$ cat src/rtl/load_store_unit.sv
// Load/store unit: IDLE/REQ/RESP handshake to a word-addressed memory with lane steering,
// load extension, a 16-cycle timeout and reset abort. Macro LSU_MISALIGN_TRAP_EN traps unaligned half/word accesses.
module load_store_unit (
  input  logic        CLK,
  input  logic        RST,
  input  logic        START,
  input  logic        MEM_WE,
  input  logic [2:0]  FUNCT3,
  input  logic [31:0] ALU_Salida,
  input  logic [31:0] RS2_DATA,
  output logic        BUSY,
  output logic        DONE,
  output logic        ERR,
  output logic        MISALIGN,
  output logic [31:0] LOAD_DATA,
  output logic        MEM_REQ,
  output logic        MEM_WR,
  output logic [31:0] MEM_ADDR,
  output logic [31:0] MEM_WDATA,
  output logic [3:0]  MEM_BE,
  input  logic [31:0] MEM_RDATA,
  input  logic        MEM_ACK
);

  typedef enum logic [1:0] {IDLE, REQ, RESP} state_t;

  state_t      r_state;
  logic [5:0]  r_wait_cnt;
  logic        r_is_store;
  logic [2:0]  r_funct3;
  logic [1:0]  r_offset;
  logic        r_busy, r_done, r_err, r_misalign;
  logic [31:0] r_load_data;
  logic        r_mem_req, r_mem_wr;
  logic [31:0] r_mem_addr, r_mem_wdata;
  logic [3:0]  r_mem_be;

  logic        w_invalid, w_misaligned, w_trap;
  logic [1:0]  w_offset;
  logic [3:0]  w_be;
  logic [31:0] w_wdata;
  logic [31:0] w_shifted;
  logic [7:0]  w_byte;
  logic [15:0] w_half;
  logic [31:0] w_load_ext;

  // Request decode on the execute-stage inputs, used only at the START capture.
  assign w_invalid    = (FUNCT3 == 3'b011) || (FUNCT3 == 3'b110) || (FUNCT3 == 3'b111);
  assign w_misaligned = ((FUNCT3[1:0] == 2'b01) && ALU_Salida[0]) ||
                        ((FUNCT3[1:0] == 2'b10) && (ALU_Salida[1:0] != 2'b00));
  // An unaligned half/word that is allowed to proceed falls back to lane 0.
  assign w_offset     = w_misaligned ? 2'b00 : ALU_Salida[1:0];

`ifdef LSU_MISALIGN_TRAP_EN
  assign w_trap = w_misaligned;
`else
  assign w_trap = 1'b0;
`endif

  always_comb begin
    w_be    = 4'b1111;
    w_wdata = RS2_DATA;
    if (MEM_WE) begin
      case (FUNCT3[1:0])
        2'b00: begin
          w_be    = 4'b0001 << w_offset;
          w_wdata = {4{RS2_DATA[7:0]}};
        end
        2'b01: begin
          w_be    = w_offset[1] ? 4'b1100 : 4'b0011;
          w_wdata = {2{RS2_DATA[15:0]}};
        end
        default: ;
      endcase
    end
  end

  assign w_shifted = MEM_RDATA >> {r_offset, 3'b000};
  assign w_byte    = w_shifted[7:0];
  assign w_half    = r_offset[1] ? MEM_RDATA[31:16] : MEM_RDATA[15:0];

  always_comb begin
    case (r_funct3)
      3'b000:  w_load_ext = {{24{w_byte[7]}}, w_byte};
      3'b100:  w_load_ext = {24'b0, w_byte};
      3'b001:  w_load_ext = {{16{w_half[15]}}, w_half};
      3'b101:  w_load_ext = {16'b0, w_half};
      default: w_load_ext = MEM_RDATA;
    endcase
  end

  // NOTE: sequential state uses non-blocking assignments so every register samples pre-edge values.
  always_ff @(posedge CLK) begin
    if (RST) begin
      r_state     <= IDLE;
      r_wait_cnt  <= '0;
      r_is_store  <= 1'b0;
      r_funct3    <= '0;
      r_offset    <= '0;
      r_busy      <= 1'b0;
      r_done      <= 1'b0;
      r_err       <= 1'b0;
      r_misalign  <= 1'b0;
      r_load_data <= '0;
      r_mem_req   <= 1'b0;
      r_mem_wr    <= 1'b0;
      r_mem_addr  <= '0;
      r_mem_wdata <= '0;
      r_mem_be    <= '0;
    end else begin
      r_done     <= 1'b0;
      r_err      <= 1'b0;
      r_misalign <= 1'b0;
      case (r_state)
        IDLE: begin
          if (START) begin
            r_is_store <= MEM_WE;
            r_funct3   <= FUNCT3;
            r_offset   <= w_offset;
            r_busy     <= 1'b1;
            if (w_invalid) begin
              r_state <= RESP;
              r_done  <= 1'b1;
              r_err   <= 1'b1;
            end else if (w_trap) begin
              r_state    <= RESP;
              r_done     <= 1'b1;
              r_misalign <= 1'b1;
            end else begin
              r_state     <= REQ;
              r_wait_cnt  <= '0;
              r_mem_req   <= 1'b1;
              r_mem_wr    <= MEM_WE;
              r_mem_addr  <= {ALU_Salida[31:2], 2'b00};
              r_mem_be    <= w_be;
              r_mem_wdata <= w_wdata;
            end
          end
        end
        REQ: begin
          if (MEM_ACK) begin
            r_state   <= RESP;
            r_done    <= 1'b1;
            r_mem_req <= 1'b0;
            r_mem_wr  <= 1'b0;
            if (!r_is_store) r_load_data <= w_load_ext;
          end else if (r_wait_cnt == 6'd15) begin
            // Sixteenth unanswered request cycle: give up with an error.
            r_wait_cnt <= 6'd16;
            r_state    <= RESP;
            r_done     <= 1'b1;
            r_err      <= 1'b1;
            r_mem_req  <= 1'b0;
            r_mem_wr   <= 1'b0;
            if (!r_is_store) r_load_data <= '0;
          end else begin
            r_wait_cnt <= r_wait_cnt + 6'd1;
          end
        end
        RESP: begin
          r_state <= IDLE;
          r_busy  <= 1'b0;
        end
        default: r_state <= IDLE;
      endcase
    end
  end

  assign BUSY      = r_busy;
  assign DONE      = r_done;
  assign ERR       = r_err;
  assign MISALIGN  = r_misalign;
  assign LOAD_DATA = r_load_data;
  assign MEM_REQ   = r_mem_req;
  assign MEM_WR    = r_mem_wr;
  assign MEM_ADDR  = r_mem_addr;
  assign MEM_WDATA = r_mem_wdata;
  assign MEM_BE    = r_mem_be;

endmodule

$ cat config.mk
export PLATFORM = asap7
export DESIGN_NAME = load_store_unit
export DESIGN_NICKNAME = d
export VERILOG_FILES = /design/src/rtl/load_store_unit.sv
export SDC_FILE = /design/constraint.sdc
export NUM_CORES = 1
export LEC_CHECK = 0
export ABC_AREA = 1
export BUFFER_PORTS_ARGS = -buffer_cell BUFx2_ASAP7_75t_R
export CAP_MARGIN = 20
export CELL_PAD_IN_SITES_DETAIL_PLACEMENT = 0
export CELL_PAD_IN_SITES_GLOBAL_PLACEMENT = 2
export CORE_UTILIZATION = 36
export CORNER = BC
export CTS_CLUSTER_SIZE = 14
export DETAILED_ROUTE_END_ITERATION = 7
export HOLD_SLACK_MARGIN = 5.0
export PLACE_DENSITY_LB_ADDON = 0.1
export SLEW_MARGIN = 40
export SYNTH_ARGS = -nofsm -noshare
export SYNTH_HDL_FRONTEND = slang
export SYNTH_SLANG_ARGS = --single-unit
export TNS_END_PERCENT = 50
$ cat constraint.sdc
# times in ps, capacitances in fF
create_clock -name CLK -period 400 [get_ports CLK]
set_input_delay 20 -clock CLK [delete_from_list [all_inputs] [get_ports CLK]]
set_output_delay 20 -clock CLK [all_outputs]
set_load 0.5 [all_outputs]
== After elaboration in Yosys (flattened, before gate mapping) ==
Cells that the tools add are included.
Widths: inputs -> output; s select.
Word-level totals
  register bits after elaboration: 117
  bits of input ports: 104
  output and inout port bits: 106
  logic and storage cells: 92
Operators by class
  add/sub/neg operators: 1
  equal/unequal tests: 15
  shift operators: 2
  multiplexer cells: 39
  bitwise logic cells: 2
  reduce and logical (&&, ||, !) cells: 19
Operator list (number)
  $mux 32: 5
  $pmux 32 s4: 1
  $pmux 32 s2: 1
  $shr 32x5->8: 1
  $mux 6: 4
  $mux 16: 1
  $eq 3x3->1 const B: 4
  $mux 1: 12
  $pmux 6 s2: 1
  $mux 2: 5
  $pmux 1 s2: 5
  $mux 4: 2
  $pmux 4 s2: 1
  $reduce_and 4->1: 2
  $reduce_bool 2->1: 4
  $add 6x1->6 const B: 1
  $eq 6x4->1 const B: 1
  $ne 2x2->1 const B: 3
  $reduce_and 2->1: 3
  $reduce_and 3->1: 2
  $eq 2x1->1 const B: 2
  $eq 2x2->1 const B: 2
  $logic_not 2->1: 2
  $pmux 2 s2: 1
  8 further kinds: 12

== Longest topological paths before layout ==
Gate-level depths: netlist of run 1.
  depth after elaboration: 7
  mapped depth: 9
  mapped depth without buffers: 8

== Least setup slack after synthesis of run 1 ==
Ideal clock, no wire load.
  path type: register -> register
  from: register r_wait_cnt[0]
  to: register r_load_data[28], in the netlist LOAD_DATA[28]
  setup time: 15.4 ps
  arrival: 169.3 ps
  path slack: 215.4 ps
  stages on the path, launching flop included: 9
  buffers on the path: 2
  path through: DFFHQNx1 > NOR2x2 > NAND2x2 > OAI21x1 > NAND3x1 > BUFx6f > BUFx12f > AOI21x1 > NOR2x2
Between the ends
  longest elaborated chain between the ends: 3
Ends and longest elaborated chain
  start: declaration: RTL line 28  | logic [5:0] r_wait_cnt;
  start signal: assignment: RTL line 157  | r_wait_cnt <= r_wait_cnt + 6'd1;
  $eq 6x4->1: RTL line 147  | end else if (r_wait_cnt == 6'd15) begin
  $reduce_bool 2->1 (no line)
  $reduce_and 3->1 (no line)
  end signal: assignment: RTL line 146  | if (!r_is_store) r_load_data <= w_load_ext;
  end: declaration: RTL line 33  | logic [31:0] r_load_data;
Every way passes these cells.
A chain may end at the register's enable or synchronous reset.

== Worst setup path in the final report of run 1 ==
  from: register r_offset[1]
  to: register r_load_data[8], in the netlist LOAD_DATA[8]
Between the ends
  longest elaborated chain between the ends: 4
Ends and longest elaborated chain
  start: declaration: RTL line 31  | logic [1:0] r_offset;
  start signal: assignment: RTL line 119  | r_offset <= w_offset;
  $shr 32x5->8 or $mux 16 (tied branches): RTL line 78, 80
  $pmux 32 s4 (*): RTL line 83  | case (r_funct3)
  $mux 32 (*): RTL line 146
  $mux 32 (*): RTL line 141  | if (MEM_ACK) begin
Every way passes the cells marked *; elsewhere a longest branch is shown, timed or not. The select of a mux whose other input is x is not followed.

==> flow_metrics.env, run 1 <==
export IMPL_cts_tree="done"
export IMPL_fillers=1412
export IMPL_tns_ps=0
export IMPL_synth_seq_cells=117
export IMPL_synth_compound_area_share_pct=34.04
export IMPL_clkLatencyLatePin_ps=61
export IMPL_setup_viol=0
export IMPL_p_comb_share_pct=26.0
export IMPL_grt_usage_pct=8.918
export IMPL_dpl_instance_area_um2=110.6
export IMPL_fin_nets=1312
export IMPL_hp_class="input port to register"
export IMPL_seqPwrFrac_pct=36.1
export IMPL_initial_core_util_pct=36.37
export IMPL_critPathTopFamily="buffers and inverters"
export IMPL_use_m2_pct=19.48
export IMPL_m3_usage_pct=17.55
export IMPL_synthTopCellsByArea="DFFHQNx1, OA21x2, AOI21x1, INVx1, AO21x1"
export IMPL_ys_warn_count=1
export IMPL_crit_fanout=24
export IMPL_synth_comb_area_leader="compound AO/OA/AOI/OAI gates"
export IMPL_fp_dieArea_um2=335.3
export IMPL_coreArea_um2=263.3
export IMPL_numCtsBuffers=17
export IMPL_max_slew_margin_pct=53.92
export IMPL_routed_wl_mm=2.478
export IMPL_num_vias=8164
export IMPL_ys_types=32
export IMPL_io_buffers=206
export IMPL_post_dp_hpwl_mm=1.747
export IMPL_critPathArrivalTime_ps=300
export IMPL_drc=0
export IMPL_worstHoldEndpoint="LOAD_DATA[11]$_SDFFE_PP0P_"
export IMPL_synth_area_leader_cell="DFFHQNx1"
export IMPL_htreeDepth=4
export IMPL_m4_usage_pct=3.655
export IMPL_hold_violations=0
export IMPL_first_pass_iters=4
export IMPL_drt_iter0_markers=68
export IMPL_num_antenna_cells=0
export IMPL_min_period_ps=251.9
export IMPL_grt_max_degree=68
export IMPL_synth_top_area_share_pct=35.62
export IMPL_gr_total_overflow=0
export IMPL_tightest_slew_ps=147.4
export IMPL_cpMaxStageDelayCell="DFFHQNx1"
export IMPL_reg2reg_depth=9
export IMPL_finalClockSkew_ps=3.168
export IMPL_criticalPathCategory="register to register"
export IMPL_cts_root_buffer="BUFx4"
export IMPL_synthTopCellsByCount="INVx1, DFFHQNx1, OA21x2"
export IMPL_cp_cell_sequence="BUFx3 > OAI21x1 > NOR2x1 > OAI21x1 > BUFx3 > AOI21x1 > BUFx2 > NAND2x1 > AOI21x1"
export IMPL_dieWidth_um=18.31
export IMPL_synthAdderAreaFrac_pct=0
export IMPL_fmax_mhz=3970
export IMPL_drive_above_1_share_pct=52.91
export IMPL_synthCells=786
export IMPL_cts_resized=0
export IMPL_grt_pass1_vias=8091
export IMPL_synth_xor_area_share_pct=0.3349
export IMPL_r2r_end="LOAD_DATA[8]$_SDFFE_PP0P_"
export IMPL_postSynth_asyncResetShare_pct=0
export IMPL_cts_sinks=117
export IMPL_cp_data_required_time_ps=448
export IMPL_power_switching_mw=0.4324
export IMPL_syn_avg_cell_area_um2=0.1219
export IMPL_fin_crit_sh_pct=62.97
export IMPL_whs_ps=5.789
export IMPL_status="completed"
export IMPL_seq_area_frac_synth_pct=35.62
export IMPL_cp_num_cells=9
export IMPL_final_cell_area_um2=133.8
export IMPL_grt_pass1_wl_mm=3.903
export IMPL_viasPerCell=6.088
export IMPL_clk_pin_slew_ps=13
export IMPL_synth_flop_cell="DFFHQNx1"
export IMPL_peakVddDrop_uv=3333
export IMPL_hold_path_startpoint="MEM_ACK"
export IMPL_hold_path_depth=5
export IMPL_grt_busiest_layer="M2"
export IMPL_max_cap_viol_count=0
export IMPL_powerDensity_nw_per_um2=10440
export IMPL_r2r_start="r_offset[1]$_SDFFE_PP0P_"
export IMPL_die_h_um=18.31
export IMPL_power_internal_mw=0.9643
export IMPL_yosysMostFrequentCell="INVx1"
export IMPL_final_cell_count_no_fill=1341
export IMPL_clock_path_buffers=2
export IMPL_cp_num_buf_inv=3
export IMPL_drv_slew=0
export IMPL_clkPwrFrac_pct=37.9
export IMPL_slowest_delay_ps=63
export IMPL_p_leak_nw=79.47
export IMPL_area_growth_pct=39.72
export IMPL_start_kind="register"
export IMPL_fp_row_count=60
export IMPL_end_kind="register"
export IMPL_syn_area_um2=95.78
export IMPL_gp_congestion=0.5441
export IMPL_swShare_pct=30.96
export IMPL_wl_per_cell_um=1.848
export IMPL_ff2ff_setup_slack_ps=148
export IMPL_detail_route_antenna_nets=0
export IMPL_synth_simple_area_share_pct=18.08
export IMPL_dp_cells=1071
export IMPL_fin_util_pct=50.82
export IMPL_rsz0062_at_grt="false"
export IMPL_io_pins=210
## cells in the final DEF, fill, tap and decap left out, types with 3 or more instances in the layout
cell type  Yosys  final
AOI21x1       76     76
BUFx3          7      9
AOI22x1       25     25
AO22x1         8      8
AO21x1        62     62
NOR2x1        48     48
TIELOx1        1      3
BUFx2         36    444
OA21x2       109    109
INVx6          0      3
OAI21x1       16     16
AND3x1         6      6
DFFHQNx1     117    117
BUFx10         0     16
INVx3          1      5
NOR2x2         5      5
AND2x2        15     15
INVx5          0      4
INVx1        132    132
INVx2          8      8
NAND2x1       60     60
NAND3x1       19     18
NAND2x2       13     13
## how the worst max path moves through the flow
| stage | end | slack (ps) | from |
|---|---|---|---|
| finish | LOAD_DATA[8]$_SDFFE_PP0P_ | 148 | r_offset[1]$_SDFFE_PP0P_ |
| global route | LOAD_DATA[8]$_SDFFE_PP0P_ | 138 | r_offset[1]$_SDFFE_PP0P_ |
| CTS | LOAD_DATA[15]$_SDFFE_PP0P_ | 153 | r_offset[1]$_SDFFE_PP0P_ |
| detailed placement | LOAD_DATA[28]$_SDFFE_PP0P_ | 150 | r_wait_cnt[0]$_SDFFE_PP0P_ |
| global placement | LOAD_DATA[13]$_SDFFE_PP0P_ | 156 | r_offset[1]$_SDFFE_PP0P_ |
| floorplan | LOAD_DATA[28]$_SDFFE_PP0P_ | 215 | r_wait_cnt[0]$_SDFFE_PP0P_ |
## registers in the layout, summed over array words and instances, names as in the netlist
name        flops
ERR             1
LOAD_DATA      32
MEM_BE          4
r_wait_cnt      6
DONE            1
MEM_ADDR       30
MEM_WDATA      32
r_is_store      1
BUSY            1
MEM_WR          1
MEM_REQ         1
r_funct3        3
r_offset        2
r_state         2
## tightest hold or removal path: stages
cell and delay (ps):
BUFx2 12, INVx2 16, AOI21x1 10, NAND2x1 9
AOI21x1 7
## routing by layer
metal | routed length (um) | vias to the layer above
M2 | 979 | 4271
M5 | 97 | 0
M3 | 1163 | 404
M4 | 237 | 111
M1 | - | 3378
M6 | 0 | 0
M7 | 0 | -
## power by group through the flow
stage                     clock [mW]  combinational, mW  sequential, mW
after global placement             0              0.305           0.517
after floorplan                    0              0.233           0.515
after CTS                      0.537              0.361           0.504
after detailed placement           0              0.306           0.518
final                          0.529              0.363           0.504
after global routing           0.551              0.382           0.506
## area by class of cell
class                           instances  area [um2]  share of cell area, %
Multi-Input combinational cell        472       50.37                  37.64
Sequential cell                       117       34.12                  25.50
Timing Repair Buffer                  455       33.45                  24.99
Inverter                              142       6.401                  4.783
Clock buffer                           18       3.805                  2.844
Tap cell                              120       3.499                  2.615
Clock inverter                         14       2.041                  1.525
Tie cell                                3      0.1312                0.09806
## cell families (layout without fill, tap and decap cells)
| logic type | count (synthesis) | count (layout) |
|---|---|---|
| xor+xnor | 2 | 2 |
| buf+inv | 196 | 629 |
| flops | 117 | 117 |
| compound gates | 300 | 300 |
| other cells | 1 | 3 |
| simple gates | 170 | 170 |
## timing repair
item / 4_1_cts / 5_1_grt
setup buffers: 0 / 0
hold buffers: 221 / 17
endpoints found under the hold margin: 106 / 17
## stage by stage
| step | power [mW] | worst slack [ps] |
|---|---|---|
| 3_3_place_gp | 0.8223 | 156.4 |
| 5_1_grt | 1.438 | 138.5 |
| 3_5_place_dp | 0.8239 | 150.3 |
| 2_1_floorplan | 0.7477 | 215.4 |
| 4_1_cts | 1.402 | 153.1 |
| 6_report | 1.397 | 148.1 |
(Power assumes the default switching activity.)
==> inputs of run 2 (changes only) <==
- CORE_UTILIZATION: 36 -> 30
- clock period: 400 -> 230 ps (I/O delays scaled with it)
==> flow_metrics.env, run 2 (same netlist as run 1, synthesis figures left out) <==
export IMPL_cts_post_setup_buffers_inserted=0
export IMPL_fin_crit_sh_pct=93.62
export IMPL_fmax_mhz=4644
export IMPL_start_kind="register"
export IMPL_coreArea_um2=312.7
export IMPL_cts_root_buffer="BUFx4"
export IMPL_powerDensity_nw_per_um2=18450
export IMPL_initial_core_util_pct=30.62
export IMPL_r2r_start="r_offset[1]$_SDFFE_PP0P_"
export IMPL_hold_violations=0
export IMPL_tightest_slew_ps=135.5
export IMPL_layout_commonest_cell="BUFx2"
export IMPL_criticalPathCategory="register to register"
export IMPL_clock_path_buffers=2
export IMPL_dieWidth_um=19.87
export IMPL_grt_pass1_vias=8077
export IMPL_post_dp_hpwl_mm=1.845
export IMPL_first_pass_iters=4
export IMPL_layout_common_cells="BUFx2, INVx1, DFFHQNx1"
export IMPL_drv_slew=0
export IMPL_ff2ff_setup_slack_ps=15
export IMPL_wl_m2_mm=1.063
export IMPL_critPathArrivalTime_ps=273
export IMPL_drc=0
export IMPL_max_cap_viol_count=0
export IMPL_cp_startpoint="r_offset[1]$_SDFFE_PP0P_"
export IMPL_wl_per_cell_um=1.859
export IMPL_clk_pin_slew_ps=12
export IMPL_rsz0062_at_grt="false"
export IMPL_fp_row_count=65
export IMPL_routed_wl_mm=2.653
export IMPL_fin_nets=1389
export IMPL_max_slew_margin_pct=57.66
export IMPL_num_vias=8497
export IMPL_num_antenna_cells=0
export IMPL_cp_endpoint="LOAD_DATA[4]$_SDFFE_PP0P_"
export IMPL_status="completed"
export IMPL_htreeDepth=4
export IMPL_reg2reg_depth=10
export IMPL_grt_pass1_wl_mm=4.000
export IMPL_cts_sinks=117
export IMPL_dpl_instance_area_um2=112.3
export IMPL_setup_viol=0
export IMPL_detail_route_antenna_nets=0
export IMPL_end_kind="register"
export IMPL_fp_dieArea_um2=394.7
export IMPL_drt_iter0_markers=57
export IMPL_r2r_end="LOAD_DATA[4]$_SDFFE_PP0P_"
export IMPL_tns_ps=0
export IMPL_viasPerCell=5.954
export IMPL_wl_m3_mm=1.235
export IMPL_min_period_ps=215.3
export IMPL_numCtsBuffers=17
export IMPL_hold_buffers=226
export IMPL_io_pins=210
export IMPL_gr_total_overflow=0
export IMPL_cts_tree="done"
export IMPL_m4_length_um=241
export IMPL_grt_usage_pct=8.149
export IMPL_cp_data_required_time_ps=288
export IMPL_hp_class="input port to register"
export IMPL_cts_resized=0
export IMPL_die_h_um=19.87
export IMPL_io_buffers=206
export IMPL_clkLatencyLatePin_ps=63
export IMPL_hold_path_startpoint="MEM_ACK"
export IMPL_finalClockSkew_ps=3.672
export IMPL_final_cell_area_um2=140.4
export IMPL_highest_layer="M5"
export IMPL_p_leak_nw=85.38
export IMPL_drive_above_1_share_pct=55.67
export IMPL_gp_congestion=0.5535
export IMPL_grt_max_degree=58
export IMPL_area_growth_pct=46.57
export IMPL_crit_fanout=17
export IMPL_peakVddDrop_uv=6573
run 2: how the worst min path moves through the flow:
| stage | end | slack, ps | depth (start not counted) |
|---|---|---|---|
| 3_5_place_dp | MEM_WDATA[25]$_SDFFE_PP0P_ | 29 | 3 |
| 3_3_place_gp | MEM_WDATA[27]$_SDFFE_PP0P_ | 29 | 3 |
| 2_1_floorplan | MEM_WDATA[10]$_SDFFE_PP0P_ | 16 | 2 |
| 6_report | ERR$_SDFF_PP0_ | 7 | 6 |
| 4_1_cts | LOAD_DATA[1]$_SDFFE_PP0P_ | -19 | 5 |
| 5_1_grt | MEM_ADDR[15]$_SDFFE_PP0P_ | 5 | 6 |
run 2: final cells by class:
class,instances,area [um2]
sequential,117,34.12
clock inverter,3,0.2187
inverter,142,6.401
timing repair buffer,532,39.63
tie,3,0.1312
multi-input combinational,472,50.37
tap,130,3.791
fill,1759,172.4
clock buffer,28,5.715
run 2: stage by stage:
stage	hold slack, ps	std cells	util [%]	power [mW]	setup slack [ps]
2_1_floorplan	15.51	788	-	1.300	45.36
3_5_place_dp	28.99	1092	35.90	1.446	22.03
5_1_grt	5.188	1427	44.89	2.672	5.626
6_report	6.599	1427	44.89	2.591	14.67
4_1_cts	-18.86	1349	43.07	2.579	15.32
3_3_place_gp	29.05	1092	35.90	1.448	23.97
run 2: metal layers:
metal	track usage, %	up-vias
M4	4.555	114
M7	0	-
M2	17.02	4467
M3	15.87	385
M1	-	3531
M5	2.457	0
M6	0	0
run 2: critical path: stages (launching register included):
cell and delay [ps]:
DFFHQNx1 62, BUFx6f 31, NAND2x1 17, OAI21x1 15, AOI22x1 12, BUFx2 17, NAND2x1 6, BUFx2 14
AOI21x1 8, BUFx2 16, NOR2x1 7
run 2: where the power goes:
| part | switching (mW) | leakage (nW) | internal (mW) |
|---|---|---|---|
| Sequential | 0.0291 | 19.0 | 0.850 |
| Combinational | 0.329 | 60.8 | 0.347 |
| Clock | 0.341 | 5.57 | 0.695 |
| Total | 0.699 | 85.4 | 1.89 |
==> inputs of run 3 (changes only) <==
- CORE_ASPECT_RATIO: unset -> 1.4
- TNS_END_PERCENT: 50 -> unset
==> flow_metrics.env, run 3 (same netlist as run 1, synthesis figures left out) <==
export IMPL_status="finished with violations"
export IMPL_violations="setup timing"
export IMPL_power_mw=2.682
export IMPL_start_kind="register"
export IMPL_detail_route_antenna_nets=0
export IMPL_cts_sinks=117
export IMPL_num_vias=8446
export IMPL_grt_pass1_vias=8093
export IMPL_grt_usage_pct=8.314
export IMPL_end_kind="register"
export IMPL_clk_pin_slew_ps=11
export IMPL_m4_length_um=216
export IMPL_hold_path_depth=7
export IMPL_cts_tree="done"
export IMPL_max_slew_margin_pct=44.05
export IMPL_dp_slack_ps=26.78
export IMPL_wl_m3_mm=1.372
export IMPL_clkPwrFrac_pct=42.0
export IMPL_dpl_instance_area_um2=113.0
export IMPL_hold_violations=0
export IMPL_criticalPathCategory="register to register"
export IMPL_num_antenna_cells=0
export IMPL_layout_commonest_cell="BUFx2"
export IMPL_fin_util_pct=44.63
export IMPL_fin_crit_sh_pct=106.2
export IMPL_gp_congestion=0.5549
export IMPL_dieWidth_um=17.10
export IMPL_r2r_start="r_state[1]$_SDFFE_PP0P_"
export IMPL_crit_fanout=66
export IMPL_drt_iter0_markers=106
export IMPL_grt_max_degree=67
export IMPL_layout_common_cells="BUFx2, INVx1, DFFHQNx1"
export IMPL_final_cell_area_um2=141.6
export IMPL_cts_root_buffer="BUFx4"
export IMPL_routed_wl_mm=2.727
export IMPL_tightest_slew_ps=179.0
export IMPL_fin_nets=1389
export IMPL_area_growth_pct=47.85
export IMPL_hold_path_startpoint="MEM_RDATA[12]"
export IMPL_initial_core_util_pct=30.19
export IMPL_reg2reg_depth=7
export IMPL_seqPwrFrac_pct=32.8
export IMPL_htreeDepth=4
export IMPL_drive_above_1_share_pct=55.67
export IMPL_fp_row_count=78
export IMPL_power_switching_mw=0.7018
export IMPL_fp_dieArea_um2=395.7
export IMPL_power_internal_mw=1.980
export IMPL_gr_total_overflow=0
export IMPL_io_pins=210
export IMPL_drv_slew=0
export IMPL_wl_m2_mm=1.046
export IMPL_finalClockSkew_ps=3.047
export IMPL_p_leak_nw=85.69
export IMPL_dp_cells=1119
export IMPL_setup_viol=24
export IMPL_cts_resized=0
export IMPL_drc=0
export IMPL_ff2ff_setup_slack_ps=-14
export IMPL_final_cell_count_no_fill=1453
export IMPL_p_comb_share_pct=25.3
export IMPL_critPathArrivalTime_ps=298
export IMPL_max_cap_viol_count=0
export IMPL_die_h_um=23.14
export IMPL_clock_path_buffers=2
export IMPL_first_pass_iters=4
export IMPL_coreArea_um2=317.3
export IMPL_cp_data_required_time_ps=284
export IMPL_post_dp_hpwl_mm=1.937
export IMPL_grt_pass1_wl_mm=4.160
export IMPL_numCtsBuffers=17
export IMPL_fillers=1775
export IMPL_wl_per_cell_um=1.877
export IMPL_clkLatencyLatePin_ps=62
export IMPL_viasPerCell=5.813
export IMPL_swShare_pct=26.17
export IMPL_peakVddDrop_uv=6833
export IMPL_tns_ps=-195.7
export IMPL_r2r_end="MEM_BE[1]$_SDFFE_PP0P_"
export IMPL_fin_ws_ps=-14.25
export IMPL_min_period_ps=244.2
export IMPL_worstHoldEndpoint="LOAD_DATA[12]$_SDFFE_PP0P_"
export IMPL_io_buffers=206
export IMPL_powerDensity_nw_per_um2=18940
export IMPL_hp_class="input port to register"
export IMPL_fmax_mhz=4094
export IMPL_whs_ps=5.571
-- run 3: cell types whose count changed in the layout (fill, tap and decap cells not counted), sizes merged --
cell,before,now
INV,145,143
BUF,560,562
-- run 3: what timing repair did --
item                                    4_1_cts  5_1_grt
hold buffers                                231       72
setup buffers                                 0        0
endpoints found under the setup margin        0       27
endpoints found under the hold margin       114       40
-- run 3: metal layers --
layer	share of wire (%)	global-route usage (%)	vias to the layer above
M5	3.3	2.721	0
M1	-	-	3531
M6	0	0	0
M2	38	16.33	4446
M4	7.9	3.660	102
M3	50	17.69	367
M7	0	0	-
-- run 3: how the worst max path moves through the flow --
stage | from | to | slack (ps) | cells past startpoint
2_1_floorplan | r_wait_cnt[0]$_SDFFE_PP0P_ | LOAD_DATA[28]$_SDFFE_PP0P_ | 45 | 8
3_3_place_gp | r_wait_cnt[0]$_SDFFE_PP0P_ | LOAD_DATA[30]$_SDFFE_PP0P_ | 30 | 8
3_5_place_dp | r_wait_cnt[0]$_SDFFE_PP0P_ | LOAD_DATA[6]$_SDFFE_PP0P_ | 27 | 7
4_1_cts | r_state[1]$_SDFFE_PP0P_ | MEM_BE[1]$_SDFFE_PP0P_ | 16 | 7
5_1_grt | r_state[1]$_SDFFE_PP0P_ | MEM_WDATA[26]$_SDFFE_PP0P_ | -15 | 6
6_report | r_state[1]$_SDFFE_PP0P_ | MEM_BE[1]$_SDFFE_PP0P_ | -14 | 7
-- run 3: power by group through the flow --
stage | Clock [mW] | Sequential (mW) | Combinational, mW
after floorplan | 0 | 0.895 | 0.405
after global placement | 0 | 0.900 | 0.548
after detailed placement | 0 | 0.900 | 0.548
after CTS | 1.15 | 0.879 | 0.653
after global routing | 1.17 | 0.881 | 0.716
final | 1.13 | 0.878 | 0.677
-- run 3: critical path, cell delays in order (launching register included) --
cell      delay (ps)
DFFHQNx1          53
AND3x1            31
NAND2x2           11
BUFx6f            19
AO21x1            37
BUFx2             15
AOI21x1            8
BUFx2             14
-- run 3: layout make-up --
type | count | area, um2 | share of cell area (%)
sequential | 117 | 34.12 | 24.09
timing repair buffer | 532 | 39.53 | 27.91
multi-input combinational | 472 | 50.37 | 35.57
tie | 3 | 0.1312 | 0.09267
tap | 156 | 4.549 | 3.213
inverter | 142 | 6.401 | 4.520
clock inverter | 1 | 0.07290 | 0.05148
clock buffer | 30 | 6.430 | 4.541
